[src/rtl/l2_unmap_pkg.sv]
// Shared constants and the level-1 lane map table for the L2 result demapper.
package l2_unmap_pkg;

  localparam int K  = 4;        // L1 lane count (lane maps below assume 4)
  localparam int W  = 16;       // lane width in bits
  localparam int NL = 2 * K;    // L2 lane count

  // IPV codes with distinct lane maps; codes 8..15 map nothing.
  localparam logic [3:0] IPV_DIRECT   = 4'd0;  // also 2
  localparam logic [3:0] IPV_SPLIT    = 4'd1;  // also 3
  localparam logic [3:0] IPV_ROT_A    = 4'd4;  // also 5
  localparam logic [3:0] IPV_ROT_B    = 4'd6;
  localparam logic [3:0] IPV_UPPER    = 4'd7;
  localparam logic [3:0] IPV_LAST_MAP = 4'd7;

  typedef logic [2:0] lane_idx_t;

  // live: the code maps lanes at all; sel[i]: L2 lane feeding result lane i;
  // used[j]: L2 lane j feeds some result lane.
  typedef struct packed {
    logic                  live;
    lane_idx_t [K-1:0]     sel;
    logic      [NL-1:0]    used;
  } lane_map_t;

  function automatic lane_map_t make_map(input lane_idx_t s0, input lane_idx_t s1,
                                         input lane_idx_t s2, input lane_idx_t s3);
    lane_map_t m;
    m.live   = 1'b1;
    m.sel    = {s3, s2, s1, s0};
    m.used   = '0;
    m.used[s0] = 1'b1;
    m.used[s1] = 1'b1;
    m.used[s2] = 1'b1;
    m.used[s3] = 1'b1;
    return m;
  endfunction

  function automatic lane_map_t lane_map(input logic [3:0] ipv);
    lane_map_t m;
    m = '0;
    case (ipv)
      4'd0, 4'd2: m = make_map(3'd0, 3'd1, 3'd2, 3'd3);
      4'd1, 4'd3: m = make_map(3'd0, 3'd1, 3'd4, 3'd5);
      4'd4, 4'd5: m = make_map(3'd4, 3'd0, 3'd1, 3'd5);
      4'd6:       m = make_map(3'd4, 3'd5, 3'd0, 3'd1);
      4'd7:       m = make_map(3'd4, 3'd5, 3'd6, 3'd7);
      default:    m = '0;
    endcase
    return m;
  endfunction

endpackage

[src/rtl/l2_unmap_fifo2.sv]
// Two-entry valid/ready FIFO holding gathered beats with their IPV.
// Writes are refused while rst is high so no handshake completes in reset.
module l2_unmap_fifo2 #(
  parameter int DATA_W = 68
) (
  input  logic              clk,
  input  logic              rst,
  input  logic              wr_valid_i,
  output logic              wr_ready_o,
  input  logic [DATA_W-1:0] wr_data_i,
  output logic              rd_valid_o,
  input  logic              rd_ready_i,
  output logic [DATA_W-1:0] rd_data_o
);

  logic [DATA_W-1:0] mem_q [2];
  logic              wr_ptr_q, wr_ptr_d;
  logic              rd_ptr_q, rd_ptr_d;
  logic [1:0]        cnt_q, cnt_d;
  logic              push, pop;

  assign wr_ready_o = !rst && (cnt_q != 2'd2);
  assign rd_valid_o = (cnt_q != 2'd0);
  assign rd_data_o  = mem_q[rd_ptr_q];
  assign push       = wr_valid_i && wr_ready_o;
  assign pop        = rd_valid_o && rd_ready_i && !rst;

  // Next-state for pointers and occupancy.
  always_comb begin
    wr_ptr_d = wr_ptr_q ^ push;
    rd_ptr_d = rd_ptr_q ^ pop;
    cnt_d    = cnt_q;
    case ({push, pop})
      2'b10:   cnt_d = cnt_q + 2'd1;
      2'b01:   cnt_d = cnt_q - 2'd1;
      default: cnt_d = cnt_q;
    endcase
  end

  // Control state; reset empties the FIFO and discards buffered beats.
  always_ff @(posedge clk) begin
    if (rst) begin
      wr_ptr_q <= 1'b0;
      rd_ptr_q <= 1'b0;
      cnt_q    <= 2'd0;
    end else begin
      wr_ptr_q <= wr_ptr_d;
      rd_ptr_q <= rd_ptr_d;
      cnt_q    <= cnt_d;
    end
  end

  // Storage; only written on an accepted beat, never reset.
  always_ff @(posedge clk) begin
    if (push) mem_q[wr_ptr_q] <= wr_data_i;
  end

endmodule

[src/rtl/l2_result_unmap.sv]
// Return-path demapper: gathers the L2 lanes selected by the active IPV back
// into L1 lane order, buffers two beats and counts delivered beats.
// Optional unused-lane checker enabled by defining L2_RESULT_UNMAP_CHECK_EN.
module l2_result_unmap
  import l2_unmap_pkg::*;
(
  input  logic              clk,
  input  logic              rst,
  input  logic              en,
  input  logic [3:0]        IPV_in,
  input  logic              in_valid,
  output logic              in_ready,
  input  logic [2*K*W-1:0]  L2_out,
  output logic              out_valid,
  input  logic              out_ready,
  output logic [K*W-1:0]    L1_res,
  output logic [3:0]        IPV_out,
  output logic [15:0]       beat_cnt,
  output logic              err
);

  localparam int ENTRY_W = 4 + K * W;

  logic [3:0]         ipv_r_q;
  logic [3:0]         ipv_eff;
  lane_map_t          map;
  logic [W-1:0]       l2_lane [NL];
  logic [K*W-1:0]     gathered;
  logic [ENTRY_W-1:0] head;
  logic               accept;
  logic [15:0]        beat_cnt_q;

  // The IPV seen by a beat is the one presented in its own accept cycle.
  assign ipv_eff = en ? IPV_in : ipv_r_q;
  assign map     = lane_map(ipv_eff);
  assign accept  = in_valid && in_ready;

  // Hold the last effective IPV so beats keep mapping after en drops.
  always_ff @(posedge clk) begin
    if (rst) ipv_r_q <= 4'd0;
    else     ipv_r_q <= ipv_eff;
  end

  // Split the L2 bus into lanes (lane 0 in the top bits) and gather.
  always_comb begin
    for (int j = 0; j < NL; j++) begin
      l2_lane[j] = L2_out[2*K*W-1-W*j -: W];
    end
    gathered = '0;
    if (map.live) begin
      for (int i = 0; i < K; i++) begin
        gathered[K*W-1-W*i -: W] = l2_lane[map.sel[i]];
      end
    end
  end

  l2_unmap_fifo2 #(
    .DATA_W (ENTRY_W)
  ) u_fifo (
    .clk        (clk),
    .rst        (rst),
    .wr_valid_i (in_valid),
    .wr_ready_o (in_ready),
    .wr_data_i  ({ipv_eff, gathered}),
    .rd_valid_o (out_valid),
    .rd_ready_i (out_ready),
    .rd_data_o  (head)
  );

  // Outputs read zero whenever nothing is buffered.
  assign L1_res  = out_valid ? head[K*W-1:0]       : '0;
  assign IPV_out = out_valid ? head[ENTRY_W-1 -: 4] : 4'd0;

  // Delivered-beat counter, free-running wrap at 16 bits.
  always_ff @(posedge clk) begin
    if (rst)                         beat_cnt_q <= 16'd0;
    else if (out_valid && out_ready) beat_cnt_q <= beat_cnt_q + 16'd1;
  end
  assign beat_cnt = beat_cnt_q;

`ifdef L2_RESULT_UNMAP_CHECK_EN
  logic [NL-1:0] lane_nz;
  logic          stray;
  logic          err_q;

  always_comb begin
    for (int j = 0; j < NL; j++) begin
      lane_nz[j] = |l2_lane[j];
    end
    stray = |(lane_nz & ~map.used);
  end

  // Sticky flag: any nonzero lane outside the map on an accepted beat.
  always_ff @(posedge clk) begin
    if (rst)                 err_q <= 1'b0;
    else if (accept && stray) err_q <= 1'b1;
  end
  assign err = err_q;
`else
  logic unused_chk;
  assign unused_chk = ^{map.used, accept};
  assign err = 1'b0;
`endif

endmodule

[config.mk]
export PLATFORM = asap7
export DESIGN_NAME = l2_result_unmap
export DESIGN_NICKNAME = d
export VERILOG_FILES = /design/src/rtl/l2_unmap_pkg.sv /design/src/rtl/l2_unmap_fifo2.sv /design/src/rtl/l2_result_unmap.sv
export SDC_FILE = /design/constraint.sdc
export NUM_CORES = 1
export LEC_CHECK = 0
export ABC_AREA = 1
export BUFFER_PORTS_ARGS = -buffer_cell BUFx2_ASAP7_75t_R
export CAP_MARGIN = 5
export CORE_UTILIZATION = 45
export CORNER = BC
export CTS_BUF_LIST = BUFx8_ASAP7_75t_R
export CTS_CLUSTER_SIZE = 28
export DETAILED_ROUTE_END_ITERATION = 7
export HOLD_SLACK_MARGIN = 12.0
export PLACE_DENSITY = 0.64
export SLEW_MARGIN = 20
export SYNTH_ARGS = -nofsm -noshare
export SYNTH_HDL_FRONTEND = slang
export SYNTH_SLANG_ARGS = --single-unit
[constraint.sdc]
# times in ps, capacitances in fF
create_clock -name clk -period 259 [get_ports clk]
set_input_delay 12.95 -clock clk [delete_from_list [all_inputs] [get_ports clk]]
set_output_delay 12.95 -clock clk [all_outputs]
set_load 2 [all_outputs]
**Word-level counts from Yosys, hierarchy flattened**

Memory sizes are Yosys's and may differ from the RTL's. A register that Yosys moved wholly into a read port is not among the register bits.
Index checks and enable logic that the tools add are counted.

- Register bits after elaboration: 24
- RAM bits: 136
- ROM bits: 128
- Input port bits: 137
- Output and inout bits: 87
- Logic and storage cells: 51
- Memories: 2

Memory list:

| memory | words | bits a word | read ports | clocked after Yosys merged registers in | write ports | RTL line | RTL |
|---|---|---|---|---|---|---|---|
| u_fifo.mem_q | 2 | 68 | 1 | 1 | 1 | l2_unmap_fifo2.sv:16 | `logic [DATA_W-1:0] mem_q [2];` |
| (no name shown) | 8 | 16 | 1 | 0 | 0 | l2_unmap_pkg.sv:42 | `case (ipv)` |

- $add $sub $neg: 3
- Magnitude comparators: 4
- Equality and inequality tests: 3
- Muxes and demuxes: 21
- Bitwise gates (word level): 6
- Reduce and logical (&&, ||, !) cells: 7

Operators by type and width:

| kind | number |
|---|---|
| 16-bit binary-select mux with 3-bit select | 4 |
| 16-bit two-way mux | 8 |
| 64-bit two-way mux | 2 |
| 21-bit two-way mux | 1 |
| 16-bit by 1-bit adder with 16-bit output (second input constant) | 1 |
| 4-bit >= comparator (second input constant) | 4 |
| 3-bit inverter with 4-bit output | 4 |
| 4-bit two-way mux | 2 |
| 1-bit logical AND | 4 |
| 2-bit case mux with 2 select lines | 1 |
| 2-bit nonzero test | 2 |
| 1-bit two-way mux | 3 |
| 2-bit by 1-bit adder with 2-bit output (second input constant) | 1 |
| 2-bit by 1-bit equality test with 1-bit output (second input constant) | 1 |
| 2-bit equality test (second input constant) | 1 |
| 2-bit inequality test (second input constant) | 1 |
| 2-bit by 1-bit subtractor with 2-bit output (second input constant) | 1 |
| 1-bit XOR | 2 |
| 1-bit zero test | 1 |

**Logic depth before layout (Yosys ltp)**

Gate-level depths: netlist of the first run.
An unclocked memory read counts as a cell.

- Word-level depth: 8
- Depth in mapped cells: 12
- Gate-level depth less buffers: 9

**By module**

A second synthesis of the first run with hierarchy kept.

- Cell total of the unflattened synthesis: 1,347
- Area total of the unflattened synthesis: 156.064 um2

By module, submodules not included:

| module | times used | cells each | area an instance (um2) | sequential area each (um2) |
|---|---|---|---|---|
| l2_unmap_fifo2 | 1 | 629 | 87.013 | 40.824 |
| l2_result_unmap | 1 | 718 | 69.051 | 5.832 |

**Worst setup path after synthesis of the first run**

Ideal clock, no wire load.

- Kind: flip-flop to flip-flop
- Start: reg u_fifo.cnt_q[0]
- End: mem u_fifo.mem_q[0][10]
- Library setup time: 15.4 ps
- Data arrival time: 201.1 ps
- Required time: 243.6 ps
- Slack: 42.5 ps
- Cell stages (with the launch flop): 10
- Buffers on the path: 2
- Clock period less this slack: 216.5 ps
- Cells stage by stage: DFFHQNx1 INVx1 OA21x2 NAND2x1 INVx1 AND3x1 BUFx3 BUFx6f OAI21x1 NAND2x1

- Word-level cells in the longest chain between the ends: 5

Ends and longest elaborated chain:

| item | RTL line | RTL |
|---|---|---|
| start, declared | l2_unmap_fifo2.sv:19 | `logic [1:0] cnt_q, cnt_d;` |
| start signal, assigned | l2_unmap_fifo2.sv:49 | `cnt_q <= cnt_d;` |
| 2-bit inequality test | l2_unmap_fifo2.sv:22 | `assign wr_ready_o = !rst && (cnt_q != 2'd2);` |
| 1-bit logical AND | l2_unmap_fifo2.sv:22 |  |
| via in_ready | l2_result_unmap.sv:12 | `output logic in_ready,` |
| 1-bit logical AND | l2_unmap_fifo2.sv:25 | `assign push = wr_valid_i && wr_ready_o;` |
| 1-bit two-way mux | l2_unmap_fifo2.sv:55 | `if (push) mem_q[wr_ptr_q] <= wr_data_i;` |
| 1-bit two-way mux (not written as such) | l2_unmap_fifo2.sv:55 |  |
| end, declared | l2_unmap_fifo2.sv:16 |  |

The timed path passes the listed nets, and every way through them passes these cells.

**Final worst setup path of the first run**

- Start: reg ipv_r_q[3]
- End: mem u_fifo.mem_q[1][11]

- Word-level cells in the longest chain between the ends: 7

Ends and longest elaborated chain:

| item | RTL line | RTL |
|---|---|---|
| start, declared | l2_result_unmap.sv:24 | `logic [3:0] ipv_r_q;` |
| start signal, assigned | l2_result_unmap.sv:41 | `else ipv_r_q <= ipv_eff;` |
| 4-bit two-way mux (*) | l2_result_unmap.sv:34 | `assign ipv_eff = en ? IPV_in : ipv_r_q;` |
| 21-bit two-way mux (*) | l2_unmap_pkg.sv:42 |  |
| 3-bit inverter with 4-bit output (not written as such) | l2_result_unmap.sv:52 | `gathered[K*W-1-W*i -: W] = l2_lane[map.sel[i]];` |
| 16-bit binary-select mux with 3-bit select | l2_result_unmap.sv:52 |  |
| 16-bit two-way mux (not written as such) (2 in a row) | l2_result_unmap.sv:52 |  |
| 64-bit two-way mux (*) | l2_result_unmap.sv:50 | `if (map.live) begin` |

Every way passes the cells marked *; elsewhere a longest branch is shown, timed or not. The select of a mux whose other input is x is not followed.

==> results of run 1 <==
worst max-delay path, cell delays in order (launching register included):
cell,delay [ps]
DFFHQNx1_ASAP7_75t_R,42
NOR2x1_ASAP7_75t_R,11
AOI21x1_ASAP7_75t_R,24
OAI21x1_ASAP7_75t_R,21
BUFx3_ASAP7_75t_R,20
NOR2x2_ASAP7_75t_R,9
BUFx10_ASAP7_75t_R,20
NAND2x1_ASAP7_75t_R,11
AOI21x1_ASAP7_75t_R,10
BUFx2_ASAP7_75t_R,18
OAI21x1_ASAP7_75t_R,8
BUFx2_ASAP7_75t_R,16
NAND2x1_ASAP7_75t_R,7
BUFx2_ASAP7_75t_R,14
through the flow:
step           TNS, ps  util [%]  cells  cell area, sq um  setup WS [ps]
4_1_cts              0     59.36   1978             200.7          2.972
5_1_grt         -1.216     59.62   1985             201.6         -1.216
2_1_floorplan        0         -   1305             153.3          42.49
3_5_place_dp         0     50.59   1614             171.0          24.17
3_3_place_gp         0     50.59   1614             171.0          24.15
6_report             0     59.62   1985             201.6          6.882
registers in the layout (all words and copies together), names as in the netlist:
register	cells
beat_cnt	16
ipv_r_q	4
u_fifo.cnt_q	2
u_fifo.mem_q	136
u_fifo.rd_ptr_q	1
u_fifo.wr_ptr_q	1
path summary, 6_finish.rpt:
kind	depth (start not counted)	endpoint	from	slack, ps
worst max-delay path	13	u_fifo.mem_q[1][11]	ipv_r_q[3]	7
worst min-delay path	6	u_fifo.mem_q[0][22]	L2_out[22]	14
worst max register to register	13	u_fifo.mem_q[1][11]	ipv_r_q[3]	7
worst min register to register	1	u_fifo.mem_q[0][67]	u_fifo.mem_q[0][67]	37
power by group:
group | internal, uW | switching, uW | total [uW]
combinational | 747 | 880 | 1630
sequential | 1340 | 86.5 | 1420
clock | 359 | 426 | 784
total | 2440 | 1390 | 3840
logic make-up after synthesis:
family                 Yosys count
AND/OR/NAND/NOR                410
flip-flops                     160
XOR/XNOR                         7
AO/OA/AOI/OAI                  469
buffers and inverters          258
other                            1
routing by layer:
metal | routed length, microns | vias up | global-route usage [%]
M6 | 0 | 0 | 0
M3 | 2002 | 884 | 24.54
M7 | 0 | - | 0
M5 | 139 | 0 | 3.090
M1 | - | 5325 | -
M2 | 1618 | 7070 | 29.83
M4 | 523 | 140 | 3.738
synth_stat cells (all sizes together):
| master | n |
|---|---|
| NOR2 | 201 |
| INV | 162 |
| DFFHQN | 160 |
| AOI21 | 131 |
| NAND2 | 127 |
| OA21 | 119 |
| OAI21 | 101 |
| BUF | 96 |
| AO21 | 80 |
| NAND3 | 39 |
| AND3 | 25 |
| OA211 | 19 |
| AOI211 | 16 |
| OR4 | 9 |
| AND2 | 6 |
| XOR2 | 6 |
| AOI22 | 2 |
| AND4 | 1 |
| AND5 | 1 |
| AO221 | 1 |
| NOR3 | 1 |
| TIELO | 1 |
| XNOR2 | 1 |
repair_timing:
action | CTS | global route
endpoints found under the hold margin | 158 | 2
setup buffers | 0 | 5
hold buffers | 332 | 2
endpoints found under the setup margin | 0 | 38
gates resized for setup | 0 | 8
cell type report:
cell class / instances / area [sq um]
clock buffers: 18 / 3.149
clock inverters: 14 / 2.304
fillers: 1862 / 136.5
inverters: 162 / 7.144
multi-input cells: 886 / 92.28
flip-flops and latches: 160 / 46.67
well taps: 136 / 3.966
tie cells: 1 / 0.04374
repair buffers: 608 / 46.00
==> metrics.cfg, run 1 <==
[cells_and_area]
synthToLayoutAreaGrowth_pct = 31.49
mostFrequentLayoutCell = BUFx2_ASAP7_75t_R
antenna_cells = 0
proportion_of_layout_cells_with_a_drive_suffix_above_1_pct = 43.54
num-nets-final = 1973
layout_common_cells = BUFx2_ASAP7_75t_R, NOR2x1_ASAP7_75t_R, INVx1_ASAP7_75t_R, DFFHQNx1_ASAP7_75t_R, AOI21x1_ASAP7_75t_R

[global_route]
grt_max_degree = 54
global_route.usage.total_pct = 12.55
globalRoute.totalOverflow = 0
grt_pass1_vias = 12610
grt_pass1_wl_microns = 6507

[clock_network]
htreeDepth = 4
clock_sinks = 160
cts_made_buffers = 17
register_clock_pin_slew_on_the_reported_worst_setup_and_hold_paths_ps = 15
cts_root_buffer = BUFx8_ASAP7_75t_R
tritoncts = built
clkLatencyLatePin_ps = 51
clock_tree_buf_depth = 2

[floorplanning]
ios = 224
floorplan.die_area_sq_um = 418.4
core_area_sq_um = 338.1
floorplan.die.height_microns = 20.46
core.rowCount = 68
die_x_microns = 20.46
floorplan.initialDensity_pct = 45.34

[sta]
fin_hold_ws_ps = 13.99
timing.final.max_slew_violations = 0
hold_viol_final = 0
clock_skew_ps = 4.757
worst_max_slew_pin_slew_ps = 127.1
finalSetupViolCount = 0
fmaxAchievable_mhz = 3966
final_min_period_over_clock_period_pct = 97.34
max_slew_margin_pct = 60.29
fin_crit_ps = 252.1

[route]
drt_iter0_drc = 220
ant_nets = 0
dr.pass1.iters = 4
dr_total_vias = 13420
detail_route.drc_violations = 0
drt-wirelength-per-cell_microns = 2.158
finalWirelength_microns = 4283
via_per_inst = 6.760

[synthesis]
netlist-cell-type-count = 30
syn_area_sq_um = 153.3
synth-compound-area-share_pct = 33.70
syn_area_per_cell_sq_um = 0.1175
postSynthNetCount = 1442
synth.top_cell.area_share_pct = 30.44
yosysWarnings = 1
synth_comb_area_leader = compound AO/OA/AOI/OAI gates
synth_xor_xnor_area_share_pct = 0.7324
yosys.area_share.adder_pct = 0
synthSimpleGateAreaFrac_pct = 25.57
yosysSeqAreaShare_pct = 30.44
yosys.area.top_type = DFFHQNx1_ASAP7_75t_R
yosys-top-cells-area = DFFHQNx1_ASAP7_75t_R, NOR2x1_ASAP7_75t_R, AOI21x1_ASAP7_75t_R
synthesis.instances = 1305
postSynthRegisterBits = 160

[worst_setup_path]
arrival_ps = 295
start_kind = flip-flop
required_ps = 302
endpoint_kind = flip-flop
setup.worst_path.class = flip-flop to flip-flop
critical_path.max_fanout = 24

[placed_design]
place_hpwl_microns = 3058
io_buffer_count = 222
gp_routability_congestion = 0.5792

[pwr]
totalPowerFinal_uw = 3837
power_per_cell_area_nw_per_um2 = 19040
total_leakage_power_uw = 0.1218
vdd_ir_max_mv = 6.514

[status]
status = completed

[job]
maxCapViolCount = 0

[hold_path]
worst_hold_path_type = input port to flip-flop

(Power assumes the default switching activity.)
==> inputs of run 2 (changes only) <==
--- a/config.mk
+++ b/config.mk
@@ -8,13 +8,13 @@
 export ABC_AREA = 1
 export BUFFER_PORTS_ARGS = -buffer_cell BUFx2_ASAP7_75t_R
 export CAP_MARGIN = 5
-export CORE_UTILIZATION = 45
+export CORE_UTILIZATION = 58
 export CORNER = BC
 export CTS_BUF_LIST = BUFx8_ASAP7_75t_R
 export CTS_CLUSTER_SIZE = 28
 export DETAILED_ROUTE_END_ITERATION = 7
 export HOLD_SLACK_MARGIN = 12.0
-export PLACE_DENSITY = 0.64
+export PLACE_DENSITY = 0.8
 export SLEW_MARGIN = 20
 export SYNTH_ARGS = -nofsm -noshare
 export SYNTH_HDL_FRONTEND = slang
==> run 2 against run 1 <==
  * Core utilization rose by 17 points
  * Non-clock buffer count fell by 43
  * Sequential share of layout area rose by 0.46 points
  * Sequential power barely moved
  * Largest power group unchanged
==> metrics.cfg, run 2 (synthesis results as in run 1) <==
[sta]
max_slew_margin_pct = 72.63
fin_hold_ws_ps = 13.72
hold_viol_final = 0
final_min_period_over_clock_period_pct = 98.54
timing.final.max_slew_violations = 0
setup_total_negative_slack_ps = 0
worst_max_slew_pin_slew_ps = 87.60
fmaxAchievable_mhz = 3918
clock_skew_ps = 3.922
fin_crit_ps = 255.2
grt_setup_unrepaired = true
finalSetupViolCount = 0

[cells_and_area]
utilization_pct = 76.58
layout_common_cells = BUFx2_ASAP7_75t_R, NOR2x1_ASAP7_75t_R, INVx1_ASAP7_75t_R, DFFHQNx1_ASAP7_75t_R, AOI21x1_ASAP7_75t_R
proportion_of_layout_cells_with_a_drive_suffix_above_1_pct = 42.03
largest_reg_flops = 136
synthToLayoutAreaGrowth_pct = 28.93
max_flop_register = u_fifo.mem_q
antenna_cells = 0
num-nets-final = 1930
mostFrequentLayoutCell = BUFx2_ASAP7_75t_R
layout.cell_area.non_filler_sq_um = 197.6

[floorplanning]
die_x_microns = 18.26
core_area_sq_um = 258.1
floorplan.initialDensity_pct = 59.40
floorplan.die.height_microns = 18.26
ios = 224
core.rowCount = 59
floorplan.die_area_sq_um = 333.3

[worst_setup_path]
arrival_ps = 300
start_kind = flip-flop
setup.worst_path.class = flip-flop to flip-flop
endpoint_kind = flip-flop
critical_path.max_fanout = 29
required_ps = 304

[hold_path]
worst_hold_path_type = input port to flip-flop

[route]
ant_nets = 0
via_per_inst = 7.147
drt-wirelength-per-cell_microns = 2.244
dr.pass1.iters = 4
drt_iter0_drc = 260
detail_route.drc_violations = 0
finalWirelength_microns = 4318
dr_total_vias = 13750

[clock_network]
clock_sinks = 160
clock_tree_buf_depth = 2
tritoncts = built
htreeDepth = 4
cts_made_buffers = 17
register_clock_pin_slew_on_the_reported_worst_setup_and_hold_paths_ps = 15
clkLatencyLatePin_ps = 49
cts_root_buffer = BUFx8_ASAP7_75t_R

[pwr]
vdd_ir_max_mv = 8.310
total_leakage_power_uw = 0.1192
power_per_cell_area_nw_per_um2 = 19210

[placed_design]
gp_routability_congestion = 0.5854
io_buffer_count = 222
placement.cell_area_sq_um = 170.5
place_hpwl_microns = 2906

[global_route]
grt_pass1_wl_microns = 6652
grt_pass1_vias = 12740
global_route.usage.total_pct = 15.43
grt_max_degree = 54
globalRoute.totalOverflow = 0

[job]
maxCapViolCount = 0

[status]
status = completed

run 2: critical path: stages (launching register included):
cell and delay [ps]:
DFFHQNx1_ASAP7_75t_R 43, NOR2x1_ASAP7_75t_R 13, NOR2x1_ASAP7_75t_R 20, BUFx6f_ASAP7_75t_R 24, OAI21x1_ASAP7_75t_R 18, BUFx6f_ASAP7_75t_R 25, OAI21x1_ASAP7_75t_R 22, AOI21x1_ASAP7_75t_R 10
BUFx2_ASAP7_75t_R 18, AOI21x1_ASAP7_75t_R 13, AOI21x1_ASAP7_75t_R 9, BUFx2_ASAP7_75t_R 16
run 2: path summary, 6_finish.rpt:
check                      startpoint             endpoint  slack, ps  cells past startpoint
setup reg to reg           ipv_r_q[2]  u_fifo.mem_q[0][30]          4                     11
hold reg to reg   u_fifo.mem_q[0][67]  u_fifo.mem_q[0][67]         37                      1
setup / recovery           ipv_r_q[2]  u_fifo.mem_q[0][30]          4                     11
hold / removal             L2_out[44]  u_fifo.mem_q[0][44]         14                      5
run 2: repair_timing:
action                     in CTS  in global routing
gates resized for setup         2                  4
setup endpoints to repair       3                 38
hold buffers                  287                  0
setup buffers                   0                 11
hold endpoints to repair      157                  0
pin swaps                       0                  4
run 2: per-stage QoR:
stage / std cells / setup slack (ps) / power, uW
2_1_floorplan: 1305 / 42.49 / 2609
3_3_place_gp: 1594 / 14.57 / 2852
3_5_place_dp: 1594 / 9.432 / 2864
4_1_cts: 1913 / 3.222 / 3755
5_1_grt: 1924 / -3.589 / 3893
6_report: 1924 / 3.791 / 3797
run 2: area by class of cell:
cell class	instances	area, sq um
Clock buffer	19	3.324
Clock inverter	13	1.866
Fill cell	1191	60.45
Inverter	162	7.144
Multi-Input combinational cell	886	92.10
Sequential cell	160	46.67
Tap cell	118	3.441
Tie cell	1	0.04374
Timing Repair Buffer	565	43.03
run 2: per-layer routing:
layer	part of all wire [%]	wire length, microns	track usage [%]	vias to the layer above
M7	0	0	0	-
M4	16	706	5.186	152
M6	0	0	0	0
M5	3.2	139	3.915	0
M1	-	-	-	5238
M3	48	2078	31.07	1232
M2	32	1393	35.05	7128
run 2: power breakdown:
group          total [uW]  internal [uW]  switching (uW)
clock                 768            366             402
combinational        1600            720             876
sequential           1430           1340            93.3
==> inputs of run 3 (changes only) <==
--- a/config.mk
+++ b/config.mk
@@ -8,13 +8,14 @@
 export ABC_AREA = 1
 export BUFFER_PORTS_ARGS = -buffer_cell BUFx2_ASAP7_75t_R
 export CAP_MARGIN = 5
-export CORE_UTILIZATION = 58
+export CORE_MARGIN = 1
+export CORE_UTILIZATION = 61
 export CORNER = BC
 export CTS_BUF_LIST = BUFx8_ASAP7_75t_R
 export CTS_CLUSTER_SIZE = 28
 export DETAILED_ROUTE_END_ITERATION = 7
 export HOLD_SLACK_MARGIN = 12.0
-export PLACE_DENSITY = 0.8
+export PLACE_DENSITY = 0.83
 export SLEW_MARGIN = 20
 export SYNTH_ARGS = -nofsm -noshare
 export SYNTH_HDL_FRONTEND = slang
==> constraint.sdc (replaced) <==
# times in ps, capacitances in fF
create_clock -name clk -period 302 [get_ports clk]
set_input_delay 15.1 -clock clk [delete_from_list [all_inputs] [get_ports clk]]
set_output_delay 15.1 -clock clk [all_outputs]
set_load 2 [all_outputs]
==> run 3 against run 2 <==
  * The run now ends with negative setup slack unresolved
  * Largest cell class unchanged
  * Hold slack worse by 0.55 ps
  * Highest routed layer unchanged
  * Global-route usage rose by 0.61 points
  * Critical endpoint is now u_fifo.mem_q[1][30]
  * Worst setup slack lost 4.2 ps
  * Flip-flop and latch count did not move
  * Core utilization increased by 2.1 points
  * Sequential power is 15% lower
  * Maximum frequency shrank 16%
==> metrics.cfg, run 3 (synthesis results as in run 1) <==
[cells_and_area]
layout.cell_area.non_filler_sq_um = 194.9
fin_cells = 1886
proportion_of_layout_cells_with_a_drive_suffix_above_1_pct = 40.79
utilization_pct = 78.65
max_flop_register = u_fifo.mem_q
mostFrequentLayoutCell = BUFx2_ASAP7_75t_R
synthToLayoutAreaGrowth_pct = 27.14
antenna_cells = 0
largest_reg_flops = 136
layout_common_cells = BUFx2_ASAP7_75t_R, NOR2x1_ASAP7_75t_R, INVx1_ASAP7_75t_R
num-nets-final = 1894

[sta]
hold_viol_final = 0
grt_setup_unrepaired = false
setup_total_negative_slack_ps = -0.4577
clock_skew_ps = 5.593
timing.final.ws_setup_ps = -0.4577
worst_max_slew_pin_slew_ps = 154.6
fin_crit_ps = 302.5
fmaxAchievable_mhz = 3306
final_min_period_over_clock_period_pct = 100.2
timing.final.max_slew_violations = 0
finalSetupViolCount = 1
max_slew_margin_pct = 51.69

[clock_network]
post-cts-setup-buffers = 0
tritoncts = built
cts_root_buffer = BUFx8_ASAP7_75t_R
cts_made_buffers = 17
register_clock_pin_slew_on_the_reported_worst_setup_and_hold_paths_ps = 15
clock_tree_buf_depth = 2
clkLatencyLatePin_ps = 51
clock_sinks = 160
htreeDepth = 4

[global_route]
grt_pass1_wl_microns = 6557
grt_max_degree = 86
grt_pass1_vias = 12630
globalRoute.totalOverflow = 0
global_route.usage.total_pct = 16.04

[placed_design]
place_hpwl_microns = 2832
dpl.cell_count = 1583
placement.cell_area_sq_um = 169.4
io_buffer_count = 222
gp_routability_congestion = 0.5812

[floorplanning]
floorplan.die.height_microns = 17.85
core_area_sq_um = 247.8
floorplan.initialDensity_pct = 61.86
die_x_microns = 17.85
core.rowCount = 58
ios = 224
floorplan.die_area_sq_um = 318.7

[route]
finalWirelength_microns = 4286
drt_iter0_drc = 220
detail_route.drc_violations = 0
via_per_inst = 7.168
dr_total_vias = 13520
dr.pass1.iters = 4
ant_nets = 0
drt-wirelength-per-cell_microns = 2.273

[hold_path]
hold_end = u_fifo.mem_q[1][15]
hold-path-cell-count = 6
hold_path.startpoint = L2_out[79]
worst_hold_path_type = input port to flip-flop

[worst_setup_path]
arrival_ps = 348
worstRegToRegCells = 12
reg2reg_from = ipv_r_q[2]
start_kind = flip-flop
launch_point_of_the_critical_path = ipv_r_q[2]
critical_path.max_fanout = 44
timing.rr.end = u_fifo.mem_q[1][30]
r2r_setup_slack_ps = -0.5
required_ps = 348
endpoint_kind = flip-flop
setup.worst_path.class = flip-flop to flip-flop

[job]
maxCapViolCount = 0

[status]
violated_checks = negative setup slack
status = complete, but fails checks

[pwr]
total_leakage_power_uw = 0.1167
power_per_cell_area_nw_per_um2 = 16650
vdd_ir_max_mv = 8.047

[run 3: changes by cell type in the layout (fill, tap and decap cells not counted), sizes merged]
cell | previous run | this run
CKINVDC | 3 | 6
INV | 172 | 171
BUF | 584 | 546
[run 3: metal layers]
metal / GRT usage, % / vias to the layer above / wire length, microns
M1: - / 5166 / -
M2: 35.79 / 7023 / 1344
M3: 32.79 / 1164 / 2094
M4: 5.357 / 166 / 683
M5: 4.380 / 0 / 162
M6: 0 / 0 / 0
M7: 0 / - / 0
[run 3: worst max-delay path by stage]
stage | cells past startpoint | end
floorplan | 9 | u_fifo.mem_q[0][10]
global placement | 11 | u_fifo.mem_q[1][0]
detailed placement | 11 | u_fifo.mem_q[1][1]
CTS | 13 | u_fifo.mem_q[1][9]
global route | 12 | u_fifo.mem_q[1][30]
finish | 12 | u_fifo.mem_q[1][30]
[run 3: metrics by stage]
step / setup slack [ps] / hold slack, ps / total power (uW)
6_report: -0.4577 / 13.17 / 3245
3_5_place_dp: 39.39 / 36.63 / 2450
2_1_floorplan: 85.49 / 21.42 / 2238
3_3_place_gp: 43.54 / 36.26 / 2437
5_1_grt: 0.8270 / 12.46 / 3324
4_1_cts: 18.14 / 12.30 / 3217
[run 3: what timing repair did]
item | in CTS | in global routing
hold buffers | 269 | 2
resized for setup | 0 | 0
endpoints found under the hold margin | 155 | 1
[run 3: cell type report]
cell class / count / area (sq um)
inverters: 162 / 7.144
fillers: 1114 / 52.90
well taps: 116 / 3.383
flip-flops and latches: 160 / 46.67
multi-input cells: 886 / 92.10
clock inverters: 15 / 2.770
tie cells: 1 / 0.04374
clock buffers: 17 / 2.974
repair buffers: 529 / 39.79
[run 3: power by group]
| part | leakage, uW | internal (uW) | switching, uW |
|---|---|---|---|
| registers | 0.0249 | 1150 | 76.5 |
| clock network | 0.00379 | 293 | 362 |
| logic | 0.0880 | 611 | 754 |
| total | 0.117 | 2050 | 1190 |
[run 3: critical path, stage by stage, from the launching register on]
cell                  delay (ps)
DFFHQNx1_ASAP7_75t_R          44
NOR2x1_ASAP7_75t_R            13
NOR2x1_ASAP7_75t_R            22
BUFx3_ASAP7_75t_R             30
OAI21x1_ASAP7_75t_R           17
BUFx6f_ASAP7_75t_R            24
OAI21x1_ASAP7_75t_R           28
AOI21x1_ASAP7_75t_R           12
BUFx2_ASAP7_75t_R             20
AOI21x1_ASAP7_75t_R            8
BUFx2_ASAP7_75t_R             17
AOI21x1_ASAP7_75t_R            7
BUFx2_ASAP7_75t_R             17
